--- config.mk ---
export PLATFORM = asap7
export DESIGN_NAME = uart_msg_framer
export DESIGN_NICKNAME = d
export VERILOG_FILES = /design/src/rtl/uart_msg_framer.sv
export SDC_FILE = /design/constraint.sdc
export NUM_CORES = 1
export LEC_CHECK = 0
export ABC_AREA = 1
export BUFFER_PORTS_ARGS = -buffer_cell BUFx2_ASAP7_75t_R
export CORE_UTILIZATION = 50
export CORNER = BC
export DETAILED_ROUTE_END_ITERATION = 10
export PLACE_DENSITY = 0.72
export SYNTH_ARGS = -nofsm -noshare
export SYNTH_HDL_FRONTEND = slang
export SYNTH_SLANG_ARGS = --single-unit
--- constraint.sdc ---
# times in ps, capacitances in fF
create_clock -name CLK -period 360 [get_ports CLK]
set_input_delay 36 -clock CLK [delete_from_list [all_inputs] [get_ports CLK]]
set_output_delay 36 -clock CLK [all_outputs]
set_load 10 [all_outputs]
--- src/rtl/uart_msg_framer.sv ---
`default_nettype none
// ============================================================================
//  uart_msg_framer
//  Frames each buffered UART message as header, data words and XOR trailer.
//  Revision: 1.0
// ============================================================================
module uart_msg_framer #(
    parameter logic [3:0] CHAN_ID = 4'd0,
    parameter int         SETTLE  = 3
) (
    input  logic        CLK,
    input  logic        RST,
    input  logic        GOT_FULL_MESSAGE,
    input  logic [7:0]  MSG_LEN,
    input  logic        PARITY_IN,
    input  logic [15:0] FIFO_Q,
    output logic        RD_REQ,
    output logic        MSG_START,
    output logic [15:0] TX_DATA,
    output logic        TX_VALID,
    input  logic        TX_READY,
    output logic        TX_SOP,
    output logic        TX_EOP,
    output logic        BUSY
);

    localparam logic [4:0] C_SETTLE_LAST = (SETTLE > 1) ? 5'(SETTLE - 1) : 5'd0;
    localparam logic [4:0] C_DROP_LAST   = 5'd15;

    typedef enum logic [3:0] {
        S_IDLE   = 4'd0,
        S_START  = 4'd1,
        S_LATCH  = 4'd2,
        S_SETTLE = 4'd3,
        S_HDR    = 4'd4,
        S_DATA   = 4'd5,
        S_TRL    = 4'd6,
        S_DROP   = 4'd7
    } state_t;

    state_t            state_q, state_d;
    logic [7:0]        len_q, len_d;
    logic              par_q, par_d;
    logic [4:0]        cnt_q, cnt_d;
    logic [7:0]        words_req_q, words_req_d;
    logic [7:0]        words_sent_q, words_sent_d;
    logic [15:0]       csum_q, csum_d;
    logic [1:0][15:0]  skid_q, skid_d;
    logic              wr_ptr_q, wr_ptr_d;
    logic              rd_ptr_q, rd_ptr_d;
    logic [1:0]        count_q, count_d;
    logic              inflight_q, inflight_d;

    logic [15:0]       w_header;
    logic [15:0]       w_head;
    logic              w_pop;
    logic              w_push;
    logic [2:0]        w_occ;

    assign w_header = {CHAN_ID, 3'b000, par_q, len_q};
    assign w_head   = skid_q[rd_ptr_q];
    assign w_push   = inflight_q;
    assign BUSY     = (state_q != S_IDLE);

    always_comb begin
        state_d      = state_q;
        len_d        = len_q;
        par_d        = par_q;
        cnt_d        = cnt_q;
        words_req_d  = words_req_q;
        words_sent_d = words_sent_q;
        csum_d       = csum_q;
        RD_REQ       = 1'b0;
        MSG_START    = 1'b0;
        TX_DATA      = 16'h0000;
        TX_VALID     = 1'b0;
        TX_SOP       = 1'b0;
        TX_EOP       = 1'b0;
        w_pop        = 1'b0;
        w_occ        = 3'd0;

        case (state_q)
            S_IDLE: begin
                if (GOT_FULL_MESSAGE) state_d = S_START;
            end
            S_START: begin
                MSG_START = 1'b1;
                state_d   = S_LATCH;
            end
            S_LATCH: begin
                len_d        = MSG_LEN;
                par_d        = PARITY_IN;
                cnt_d        = 5'd0;
                words_req_d  = 8'd0;
                words_sent_d = 8'd0;
                state_d      = (MSG_LEN == 8'd0) ? S_DROP : S_SETTLE;
            end
            S_SETTLE: begin
                cnt_d = cnt_q + 5'd1;
                if (cnt_q == C_SETTLE_LAST) state_d = S_HDR;
            end
            S_HDR: begin
                TX_VALID = 1'b1;
                TX_SOP   = 1'b1;
                TX_DATA  = w_header;
                csum_d   = w_header;
                if (TX_READY) state_d = S_DATA;
            end
            S_DATA: begin
                TX_VALID = (count_q != 2'd0);
                TX_DATA  = TX_VALID ? w_head : 16'h0000;
                w_pop    = TX_VALID & TX_READY;
                if (w_pop) begin
                    csum_d       = csum_q ^ w_head;
                    words_sent_d = words_sent_q + 8'd1;
                    if (words_sent_q + 8'd1 == len_q) state_d = S_TRL;
                end
                // The slot freed by this cycle's pop counts as available, so
                // reads keep pace with a one-word-per-cycle drain.
                w_occ = {1'b0, count_q} + {2'b00, inflight_q} - {2'b00, w_pop};
                if ((words_req_q < len_q) && (w_occ < 3'd2)) begin
                    RD_REQ      = 1'b1;
                    words_req_d = words_req_q + 8'd1;
                end
            end
            S_TRL: begin
                TX_VALID = 1'b1;
                TX_EOP   = 1'b1;
                TX_DATA  = csum_q;
                if (TX_READY) state_d = S_IDLE;
            end
            S_DROP: begin
                cnt_d = cnt_q + 5'd1;
                if (cnt_q == C_DROP_LAST) state_d = S_IDLE;
            end
            default: state_d = S_IDLE;
        endcase
    end

    always_comb begin
        skid_d     = skid_q;
        wr_ptr_d   = wr_ptr_q;
        rd_ptr_d   = rd_ptr_q;
        count_d    = count_q + {1'b0, w_push} - {1'b0, w_pop};
        inflight_d = RD_REQ;
        if (w_push) begin
            skid_d[wr_ptr_q] = FIFO_Q;
            wr_ptr_d         = ~wr_ptr_q;
        end
        if (w_pop) rd_ptr_d = ~rd_ptr_q;
    end

    always_ff @(posedge CLK or negedge RST) begin
        if (!RST) begin
            state_q      <= S_IDLE;
            len_q        <= 8'd0;
            par_q        <= 1'b0;
            cnt_q        <= 5'd0;
            words_req_q  <= 8'd0;
            words_sent_q <= 8'd0;
            csum_q       <= 16'h0000;
            skid_q       <= '0;
            wr_ptr_q     <= 1'b0;
            rd_ptr_q     <= 1'b0;
            count_q      <= 2'd0;
            inflight_q   <= 1'b0;
        end else begin
            state_q      <= state_d;
            len_q        <= len_d;
            par_q        <= par_d;
            cnt_q        <= cnt_d;
            words_req_q  <= words_req_d;
            words_sent_q <= words_sent_d;
            csum_q       <= csum_d;
            skid_q       <= skid_d;
            wr_ptr_q     <= wr_ptr_d;
            rd_ptr_q     <= rd_ptr_d;
            count_q      <= count_d;
            inflight_q   <= inflight_d;
        end
    end

endmodule
`default_nettype wire

==> results of run 1 <==
-- metal layers --
layer	vias to the layer above	wire (µm)	GRT usage [%]
M4	53	136	1.92
M1	2138	-	-
M3	309	755	18.2
M2	3139	614	22.3
M5	0	55	3.36
M7	-	0	0
M6	0	0	0
-- worst register-to-register path: cells and delay by family, from the launching register on --
kind            cells  stage delay (ps)
buf+inv             3               96
simple gates        3              105
compound gates      2               29
flops               1               58
-- sequential cells by signal, indices dropped and copies added, names as in the netlist, 2 cells and up --
register,count
words_req_q,8
csum_q,16
len_q,8
skid_q,32
count_q,2
state_q,3
words_sent_q,8
cnt_q,5
-- area by class of cell --
class	instances	area (µm²)
tap	90	2.62
multi-input combinational	387	39.4
tie	86	3.76
clock buffer	15	1.94
sequential	86	32.6
fill	822	61.1
clock inverter	1	0.0875
inverter	77	3.44
timing repair buffer	81	6.01
-- final timing paths --
kind | endpoint | slack (ps) | depth (start not counted)
worst max-delay path | TX_DATA[14] | 17 | 7
worst min-delay path | len_q[6] | 2 | 1
worst max register to register | csum_q[8] | 57 | 8
worst min register to register | csum_q[5] | 40 | 1
max in group asynchronous | skid_q[24] | 277 | 2
min in group CLK | len_q[2] | 10 | 3
-- metrics by stage --
step                      power (mW)  hold slack [ps]
after floorplan                 1.92             19.1
after global placement          2.04             39.6
after detailed placement        2.05             39.8
after CTS                       2.32           0.0205
after global routing            2.40             8.02
final                           2.32             2.36
-- where the power goes --
group          switching [mW]  total (mW)  internal (mW)
clock network           0.123       0.260          0.137
registers               0.168       0.742          0.575
logic                   0.738        1.31          0.576
-- kinds of logic (layout without fill, tap and decap cells) --
| family | after synthesis | after routing | synth area share, % |
|---|---|---|---|
| AOI/OAI and AO/OA | 176 | 176 | 23.6 |
| buffers and inverters | 107 | 174 | 7.70 |
| other | 1 | 86 | 0.0561 |
| DFF | 86 | 86 | 41.8 |
| and+or+nand+nor | 190 | 190 | 22.6 |
| xor gates and xnor gates | 21 | 21 | 4.32 |
-- cells in the final DEF (no fill, tap or decap) --
| master | n |
|---|---|
| BUFx8_ASAP7_75t_R | 1 |
| NOR2x1_ASAP7_75t_R | 45 |
| BUFx12_ASAP7_75t_R | 3 |
| INVx2_ASAP7_75t_R | 2 |
| OR5x1_ASAP7_75t_R | 1 |
| DFFASRHQNx1_ASAP7_75t_R | 86 |
| INVx1_ASAP7_75t_R | 74 |
| OAI21x1_ASAP7_75t_R | 23 |
| INVx4_ASAP7_75t_R | 2 |
| AO32x1_ASAP7_75t_R | 23 |
| AND3x1_ASAP7_75t_R | 25 |
| XNOR2x2_ASAP7_75t_R | 4 |
| NOR3x1_ASAP7_75t_R | 4 |
| OR4x1_ASAP7_75t_R | 7 |
| AOI21x1_ASAP7_75t_R | 14 |
| NAND3x1_ASAP7_75t_R | 4 |
| AND2x2_ASAP7_75t_R | 21 |
| AND4x1_ASAP7_75t_R | 1 |
| AND3x4_ASAP7_75t_R | 1 |
| XOR2x2_ASAP7_75t_R | 17 |
| AOI22x1_ASAP7_75t_R | 10 |
| NAND2x2_ASAP7_75t_R | 2 |
| NAND2x1_ASAP7_75t_R | 66 |
| AO22x1_ASAP7_75t_R | 1 |
| BUFx2_ASAP7_75t_R | 76 |
| BUFx3_ASAP7_75t_R | 7 |
| OR2x2_ASAP7_75t_R | 7 |
| BUFx4_ASAP7_75t_R | 9 |
| TIEHIx1_ASAP7_75t_R | 86 |
| AO21x1_ASAP7_75t_R | 62 |
| OA21x2_ASAP7_75t_R | 43 |
| OR3x1_ASAP7_75t_R | 5 |
| OR3x2_ASAP7_75t_R | 1 |
-- repair_timing --
item	4_1_cts	5_1_grt
setup buffers	0	0
hold buffers	18	6
endpoints found under the setup margin	0	3
endpoints found under the hold margin	25	12
gates resized for setup	0	1
==> flow_metrics.env, run 1 <==
export IMPL_status="complete, no violations"
export IMPL_post_layout_nets=757
export IMPL_first_iter_violations=106
export IMPL_port_buffers=50
export IMPL_synthArstFlopShare_pct=100
export IMPL_finalInstanceArea_um2=89.8
export IMPL_worst_path_max_fanout=23
export IMPL_slew_headroom_pct=32.8
export IMPL_ioPinCount=51
export IMPL_clk_insertion_delay_late_ps=50
export IMPL_floorplan_die_area_um2=210
export IMPL_synth_ff_latch_count=86
export IMPL_most_instantiated_cells_after_synthesis="DFFASRHQNx1_ASAP7_75t_R, INVx1_ASAP7_75t_R, NAND2x1_ASAP7_75t_R, AO21x1_ASAP7_75t_R, NOR2x1_ASAP7_75t_R"
export IMPL_yosys_cell_types_count=32
export IMPL_n_antenna_cell=0
export IMPL_path_delay_family="buffers and inverters"
export IMPL_final_core_utilization_pct=59.5
export IMPL_critPathKind="flop to output port"
export IMPL_rsz0062_at_grt="false"
export IMPL_postSynthCellCount=581
export IMPL_cp_cell_sequence="INVx2 > AND3x4 > OA21x2 > INVx1 > NOR2x1 > AO21x1 > BUFx2"
export IMPL_maxCapViolations=0
export IMPL_track_usage_pct=9.34
export IMPL_grt_start_max_net_pins=51
export IMPL_avgSynthCellArea_um2=0.134
export IMPL_timing_critical_path_slowest_cell_delay_ps=58
export IMPL_detail_route_vias_per_cell=6.85
export IMPL_post_dp_hpwl_mm=1.14
export IMPL_grt_pass1_vias=5197
export IMPL_worstSetupStartpoint="state_q[2]"
export IMPL_achievable_frequency_ghz=2.92
export IMPL_ys_top_cells_by_area="DFFASRHQNx1_ASAP7_75t_R, NAND2x1_ASAP7_75t_R, AO21x1_ASAP7_75t_R"
export IMPL_cts_tree="built"
export IMPL_dr_pass1_iters=4
export IMPL_cp_slowest_cell="DFFASRHQNx1_ASAP7_75t_R"
export IMPL_die_h_um=14.5
export IMPL_endpoint_kind="output port"
export IMPL_finalWirelength_mm=1.56
export IMPL_ir_worst_vdd_uv=4650
export IMPL_placed_cells_incl_taps=783
export IMPL_drt_drc_violations_left=0
export IMPL_measured_slew_at_the_worst_slew_check_pin_ps=215
export IMPL_fin_cells=823
export IMPL_clk_pin_slew_worst_paths_ps=19
export IMPL_fin_crit_ps=343
export IMPL_drtAntennaViolNets=0
export IMPL_synth_seq_area_share_pct=41.8
export IMPL_setup_tns_ps=0
export IMPL_count_of_pins_over_their_slew_limit=0
export IMPL_standard_cell_core_area_um2=151
export IMPL_worst_clock_skew_ps=3.87
export IMPL_htree_num_levels=3
export IMPL_post_synth_instance_area_um2=78.0
export IMPL_clk_path_buf_depth=2
export IMPL_power_density_nw_per_um2=25800
export IMPL_cellLeakagePower_nw=44.3
export IMPL_setup_viol_count_final=0
export IMPL_routed_wire_length_per_instance_um=1.90
export IMPL_cts_root_buf="BUFx4_ASAP7_75t_R"
export IMPL_floorplan_die_width_um=14.5
export IMPL_hp_class="primary input to async pin"
export IMPL_placementRows=45
export IMPL_cts_sinks=86
export IMPL_crit_reg2reg_launch="state_q[2]"
export IMPL_grt_first_pass_wirelength_mm=2.53
export IMPL_crit_required_ps=324
export IMPL_global_route_overflow_total=0
export IMPL_initial_utilization_pct=51.7
export IMPL_yosys_area_top_type_share_pct=41.8
export IMPL_worst_endpoint_arrival_ps=307
export IMPL_crit_buf_inv=3
export IMPL_gpl_final_weighted_congestion=0.566
export IMPL_synth_most_common_cell="DFFASRHQNx1_ASAP7_75t_R"
export IMPL_pre_cts_ws_ps=48.3
export IMPL_worst_setup_path_start_kind="flop"
export IMPL_flow_area_growth_from_synthesis_pct=15.1
export IMPL_worst_slack_ps=17.3
export IMPL_numCtsBuffers=9
export IMPL_finalCritPeriodShare_pct=95.2
export IMPL_dominant_cell_type_by_area_after_synthesis="DFFASRHQNx1_ASAP7_75t_R"
export IMPL_dr_total_vias=5639
export IMPL_postPlaceCellArea_um2=86.0
export IMPL_ys_flop_type="DFFASRHQNx1_ASAP7_75t_R"
export IMPL_number_of_hold_violations_in_the_final_report=0
export IMPL_post_route_cells_drive_above_1_share_pct=26.7
export IMPL_yosysWarningCount=1
Note: power is estimated with default switching activity, not from simulation.
==> inputs of run 2 (changes only) <==
--- a/config.mk
+++ b/config.mk
@@ -10,7 +10,7 @@
 export CORE_UTILIZATION = 50
 export CORNER = BC
 export DETAILED_ROUTE_END_ITERATION = 10
-export PLACE_DENSITY = 0.72
+export PLACE_DENSITY = 0.7
 export SYNTH_ARGS = -nofsm -noshare
 export SYNTH_HDL_FRONTEND = slang
 export SYNTH_SLANG_ARGS = --single-unit
==> run 2 against run 1 <==
Compared with the run above:
- sequential cell count unchanged
- combinational power about the same
- first-iteration DRC count decreased by 13%
- critical path type unchanged
==> flow_metrics.env, run 2 (synthesis gave the netlist of run 1 again) <==
export IMPL_crit_reg2reg_launch="state_q[1]"
export IMPL_cellLeakagePower_nw=44.1
export IMPL_hp_class="primary input to async pin"
export IMPL_cell_internal_pwr_mw=1.27
export IMPL_worst_r2r_setup_slack_ps=71
export IMPL_grt_start_max_net_pins=87
export IMPL_rsz0062_at_grt="false"
export IMPL_dr_total_vias=5645
export IMPL_detail_route_vias_per_cell=6.86
export IMPL_slew_headroom_pct=32.1
export IMPL_htree_num_levels=3
export IMPL_dr_pass1_iters=4
export IMPL_layout_fillers=809
export IMPL_globalRoutem3Util_pct=18.5
export IMPL_setup_tns_ps=0
export IMPL_worst_endpoint_arrival_ps=293
export IMPL_ff2ff_path_depth=6
export IMPL_fin_crit_ps=329
export IMPL_standard_cell_core_area_um2=151
export IMPL_status="complete, no violations"
export IMPL_achievable_frequency_ghz=3.04
export IMPL_power_share_switching_pct=44.8
export IMPL_cts_sinks=86
export IMPL_detailroute_wirelength_m3_um=769
export IMPL_setup_viol_count_final=0
export IMPL_clk_pin_slew_worst_paths_ps=20
export IMPL_path_delay_family="flip-flops"
export IMPL_clock_power_share_pct=10.4
export IMPL_cts_hold_repair_buffers=22
export IMPL_power_density_nw_per_um2=25600
export IMPL_layout_common_cells="DFFASRHQNx1_ASAP7_75t_R, TIEHIx1_ASAP7_75t_R, BUFx2_ASAP7_75t_R"
export IMPL_port_buffers=50
export IMPL_global_route_overflow_total=0
export IMPL_power_total_mw=2.30
export IMPL_cp_cell_sequence="AND3x4 > OA21x2 > INVx1 > NOR2x1 > AO21x1 > BUFx2"
export IMPL_worst_setup_path_start_kind="flop"
export IMPL_power_frac_comb_pct=57.4
export IMPL_grt_util_m4_pct=1.98
export IMPL_critPathKind="flop to output port"
export IMPL_r2r_end="csum_q[2]"
export IMPL_fin_cells=823
export IMPL_ioPinCount=51
export IMPL_post_dp_hpwl_mm=1.13
export IMPL_power_share_sequential_pct=32.2
export IMPL_grt_pass1_vias=5220
export IMPL_detail_route_wirelength_m2_um=562
export IMPL_die_h_um=14.5
export IMPL_cp_slowest_cell="DFFASRHQNx1_ASAP7_75t_R"
export IMPL_floorplan_die_width_um=14.5
export IMPL_placementRows=45
export IMPL_measured_slew_at_the_worst_slew_check_pin_ps=217
export IMPL_cts_tree="built"
export IMPL_ir_worst_vdd_uv=4790
export IMPL_finalCritPeriodShare_pct=91.3
export IMPL_cts_root_buf="BUFx4_ASAP7_75t_R"
export IMPL_post_route_cells_drive_above_1_share_pct=26.6
export IMPL_busiest_layer="M2"
export IMPL_n_antenna_cell=0
export IMPL_worst_path_max_fanout=23
export IMPL_m2_usage_pct=21.1
export IMPL_first_iter_violations=92
export IMPL_post_layout_nets=758
export IMPL_post_cts_repair_setup_buffers=0
export IMPL_endpoint_kind="output port"
export IMPL_number_of_hold_violations_in_the_final_report=0
export IMPL_grt_first_pass_wirelength_mm=2.52
export IMPL_maxCapViolations=0
export IMPL_count_of_pins_over_their_slew_limit=0
export IMPL_reg_top3="skid_q x32, csum_q x16"
export IMPL_finalWirelength_mm=1.53
export IMPL_clk_path_buf_depth=2
export IMPL_switching_power_total_mw=1.03
export IMPL_crit_buf_inv=2
export IMPL_post_cts_resized=0
export IMPL_placed_cells_incl_taps=783
export IMPL_drtAntennaViolNets=0
export IMPL_timing_critical_path_slowest_cell_delay_ps=67
export IMPL_routed_wire_length_per_instance_um=1.86
export IMPL_drt_drc_violations_left=0
export IMPL_flow_area_growth_from_synthesis_pct=15.0
export IMPL_clk_insertion_delay_late_ps=49
export IMPL_floorplan_die_area_um2=210
export IMPL_initial_utilization_pct=51.7
export IMPL_numCtsBuffers=9
export IMPL_worst_clock_skew_ps=3.02
export IMPL_dr_wl_m4_um=145
export IMPL_gpl_final_weighted_congestion=0.566
export IMPL_flip_flop_count_of_the_largest_register_after_layout=32
export IMPL_largest_register="skid_q"
export IMPL_crit_required_ps=324
export IMPL_track_usage_pct=9.19
==> run 2: cell types whose count changed in the layout (fill, tap and decap cells not counted), sizes merged <==
| cell | previous run | this run |
|---|---|---|
| BUF | 96 | 95 |
| INV | 78 | 79 |
==> run 2: power groups by stage <==
stage                     Combinational, mW  Clock (mW)  Sequential, mW
after floorplan                        1.21           0           0.714
after global placement                 1.29           0           0.747
after detailed placement               1.31           0           0.749
after CTS                              1.32       0.242           0.740
after global routing                   1.37       0.252           0.751
final                                  1.32       0.239           0.741
==> run 2: area by class of cell <==
cell class                      instances  area, µm²  area share [%]
Sequential cell                        86       32.6            36.3
Clock buffer                           13       1.63            1.82
Multi-Input combinational cell        387       39.4            43.9
Timing Repair Buffer                   82       6.14            6.84
Inverter                               77       3.43            3.82
Tap cell                               90       2.62            2.93
Clock inverter                          2      0.160           0.179
Tie cell                               86       3.76            4.19
==> run 2: through the flow <==
stage	setup WS (ps)	util [%]	cell area, µm²	hold WS [ps]
after floorplan	114	-	81.7	19.1
after global placement	84.2	57.1	86.1	39.5
after detailed placement	78.7	57.1	86.1	39.5
after CTS	34.5	59.3	89.5	0.202
after global routing	22.5	59.4	89.7	8.27
final	31.5	59.4	89.7	5.71
==> run 2: per-layer routing <==
layer  up-vias  share of wire, %
M3         356                50
M2        3100                37
M4          50               9.5
M1        2139                 -
M6           0                 0
M7           -                 0
M5           0               3.7
==> run 2: worst max path at each step <==
stage,startpoint,slack (ps),depth (start not counted),end
after detailed placement,state_q[1],79,6,csum_q[1]
after floorplan,state_q[2],114,10,words_req_q[7]
after global placement,state_q[1],84,6,csum_q[0]
after CTS,state_q[1],35,6,TX_DATA[14]
final,state_q[1],31,6,TX_DATA[10]
after global routing,state_q[1],23,6,TX_DATA[10]
==> run 2: tightest hold or removal path, delay by kind of cell <==
family | cells | cell delay [ps]
buffers and inverters | 3 | 44
==> inputs of run 3 (changes only) <==
--- a/config.mk
+++ b/config.mk
@@ -6,9 +6,10 @@
 export NUM_CORES = 1
 export LEC_CHECK = 0
 export ABC_AREA = 1
-export BUFFER_PORTS_ARGS = -buffer_cell BUFx2_ASAP7_75t_R
+export BUFFER_PORTS_ARGS = -buffer_cell BUFx3_ASAP7_75t_R
 export CORE_UTILIZATION = 50
 export CORNER = BC
+export CTS_CLUSTER_SIZE = 16
 export DETAILED_ROUTE_END_ITERATION = 10
 export PLACE_DENSITY = 0.7
 export SYNTH_ARGS = -nofsm -noshare
==> run 3 against run 2 <==
Compared with the run above:
- cell area increased by 0.60%
- clock-buffer cell count decreased by 3
- non-clock buffer count unchanged
- final cell count increased by 0.12%
- critical path type unchanged
- critical endpoint is now TX_DATA[9]
- largest power group unchanged
- highest routed layer unchanged
==> flow_metrics.env, run 3 (synthesis gave the netlist of run 1 again) <==
export IMPL_clock_power_share_pct=9.7
export IMPL_track_usage_pct=9.09
export IMPL_worst_r2r_setup_slack_ps=70
export IMPL_flow_area_growth_from_synthesis_pct=15.7
export IMPL_layout_common_cells="DFFASRHQNx1_ASAP7_75t_R, TIEHIx1_ASAP7_75t_R, INVx1_ASAP7_75t_R"
export IMPL_worst_setup_path_start_kind="flop"
export IMPL_fin_cells=824
export IMPL_first_iter_violations=108
export IMPL_power_share_sequential_pct=32.2
export IMPL_clk_pin_slew_worst_paths_ps=21
export IMPL_cts_root_buf="BUFx4_ASAP7_75t_R"
export IMPL_grt_first_pass_wirelength_mm=2.49
export IMPL_power_share_switching_pct=45.2
export IMPL_dr_wl_m4_um=131
export IMPL_number_of_hold_violations_in_the_final_report=0
export IMPL_placed_cells_incl_taps=783
export IMPL_power_density_nw_per_um2=25500
export IMPL_setup_tns_ps=0
export IMPL_standard_cell_core_area_um2=151
export IMPL_grt_start_max_net_pins=87
export IMPL_maxCapViolations=0
export IMPL_cts_sinks=86
export IMPL_count_of_pins_over_their_slew_limit=0
export IMPL_ff2ff_path_depth=6
export IMPL_power_frac_comb_pct=58.1
export IMPL_fin_crit_ps=324
export IMPL_port_buffers=50
export IMPL_status="complete, no violations"
export IMPL_setup_viol_count_final=0
export IMPL_layout_fillers=832
export IMPL_initial_utilization_pct=51.7
export IMPL_clk_insertion_delay_late_ps=49
export IMPL_switching_power_total_mw=1.04
export IMPL_die_h_um=14.5
export IMPL_slew_headroom_pct=19.8
export IMPL_detail_route_wirelength_m2_um=578
export IMPL_worst_path_max_fanout=23
export IMPL_worst_clock_skew_ps=3.35
export IMPL_ioPinCount=51
export IMPL_floorplan_die_area_um2=210
export IMPL_clk_path_buf_depth=2
export IMPL_post_cts_repair_setup_buffers=0
export IMPL_flip_flop_count_of_the_largest_register_after_layout=32
export IMPL_n_antenna_cell=0
export IMPL_drtAntennaViolNets=0
export IMPL_endpoint_kind="output port"
export IMPL_cts_tree="built"
export IMPL_post_dp_hpwl_mm=1.12
export IMPL_measured_slew_at_the_worst_slew_check_pin_ps=257
export IMPL_finalCritPeriodShare_pct=90.0
export IMPL_cell_internal_pwr_mw=1.26
export IMPL_hp_class="primary input to flop"
export IMPL_cellLeakagePower_nw=45.2
export IMPL_crit_path_end="TX_DATA[9]"
export IMPL_largest_register="skid_q"
export IMPL_drt_drc_violations_left=0
export IMPL_routed_wire_length_per_instance_um=1.84
export IMPL_post_route_cells_drive_above_1_share_pct=26.7
export IMPL_post_layout_nets=758
export IMPL_htree_num_levels=3
export IMPL_floorplan_die_width_um=14.5
export IMPL_critPathKind="flop to output port"
export IMPL_ir_worst_vdd_uv=5370
export IMPL_placementRows=45
export IMPL_detail_route_vias_per_cell=6.79
export IMPL_numCtsBuffers=9
export IMPL_global_route_overflow_total=0
export IMPL_achievable_frequency_ghz=3.09
export IMPL_grt_pass1_vias=5188
export IMPL_reg_top3="skid_q x32, csum_q x16"
export IMPL_dr_pass1_iters=4
export IMPL_finalWirelength_mm=1.51
export IMPL_crit_required_ps=324
export IMPL_worstSetupStartpoint="state_q[1]"
export IMPL_detailroute_wirelength_m3_um=756
export IMPL_worst_endpoint_arrival_ps=288
export IMPL_gpl_final_weighted_congestion=0.578
export IMPL_r2r_end="csum_q[3]"
export IMPL_dr_total_vias=5595
export IMPL_crit_reg2reg_launch="state_q[1]"
export IMPL_rsz0062_at_grt="false"
==> run 3: cell types whose count changed in the layout (fill, tap and decap cells not counted), sizes merged <==
cell  change
INV       +4
BUF       -3
==> run 3: per-layer routing <==
layer  global-route usage [%]  vias up  share of wire [%]
M6                          0        0                  0
M3                       18.5      321                 50
M1                          -     2140                  -
M7                          0        -                  0
M4                       2.13       51                8.7
M5                       3.01        0                3.1
M2                       20.8     3083                 38
==> run 3: metrics by stage <==
| step | hold slack [ps] | cell area (µm²) | utilization (%) | setup slack [ps] | power (mW) |
|---|---|---|---|---|---|
| floorplan | 19.1 | 81.7 | - | 114 | 1.92 |
| global placement | 39.5 | 86.8 | 57.5 | 83.1 | 2.06 |
| detailed placement | 39.5 | 86.8 | 57.5 | 77.6 | 2.08 |
| CTS | 7.36 | 90.2 | 59.8 | 36.3 | 2.31 |
| global route | 6.35 | 90.3 | 59.8 | 23.4 | 2.38 |
| finish | 9.27 | 90.3 | 59.8 | 36.0 | 2.30 |
==> run 3: worst max-delay path, stage by stage, from the launching register on <==
cell                     delay, ps
DFFASRHQNx1_ASAP7_75t_R         66
AND3x4_ASAP7_75t_R              44
OA21x2_ASAP7_75t_R              37
INVx1_ASAP7_75t_R               32
NOR2x1_ASAP7_75t_R              15
AO21x1_ASAP7_75t_R              18
BUFx3_ASAP7_75t_R               21
==> run 3: timing repair <==
item	CTS	global route
resized for setup	0	0
endpoints found under the hold margin	40	1
hold buffers	24	1
==> run 3: power by group through the flow <==
| stage | logic, mW | registers (mW) | clock network (mW) |
|---|---|---|---|
| after floorplan | 1.21 | 0.714 | 0 |
| final | 1.34 | 0.741 | 0.224 |
| after global routing | 1.39 | 0.752 | 0.238 |
| after CTS | 1.34 | 0.740 | 0.227 |
| after detailed placement | 1.33 | 0.749 | 0 |
| after global placement | 1.32 | 0.748 | 0 |
==> run 3: worst min-delay path by stage <==
stage,cells after the start,end,startpoint,slack [ps]
after CTS,2,words_sent_q[3],TX_READY,7
after detailed placement,1,csum_q[7],csum_q[7],40
after global placement,1,csum_q[2],csum_q[2],39
after global routing,4,state_q[0],GOT_FULL_MESSAGE,6
after floorplan,0,cnt_q[0],RST,19
final,3,len_q[2],MSG_LEN[2],9
==> run 3: layout make-up <==
cell class                      count  area (µm²)  area share (%)
Timing Repair Buffer               82        6.81            7.54
Clock inverter                      6       0.510           0.565
Sequential cell                    86        32.6            36.1
Inverter                           77        3.43            3.80
Tap cell                           90        2.62            2.91
Tie cell                           86        3.76            4.17
Multi-Input combinational cell    387        39.4            43.6
Clock buffer                       10        1.15            1.28
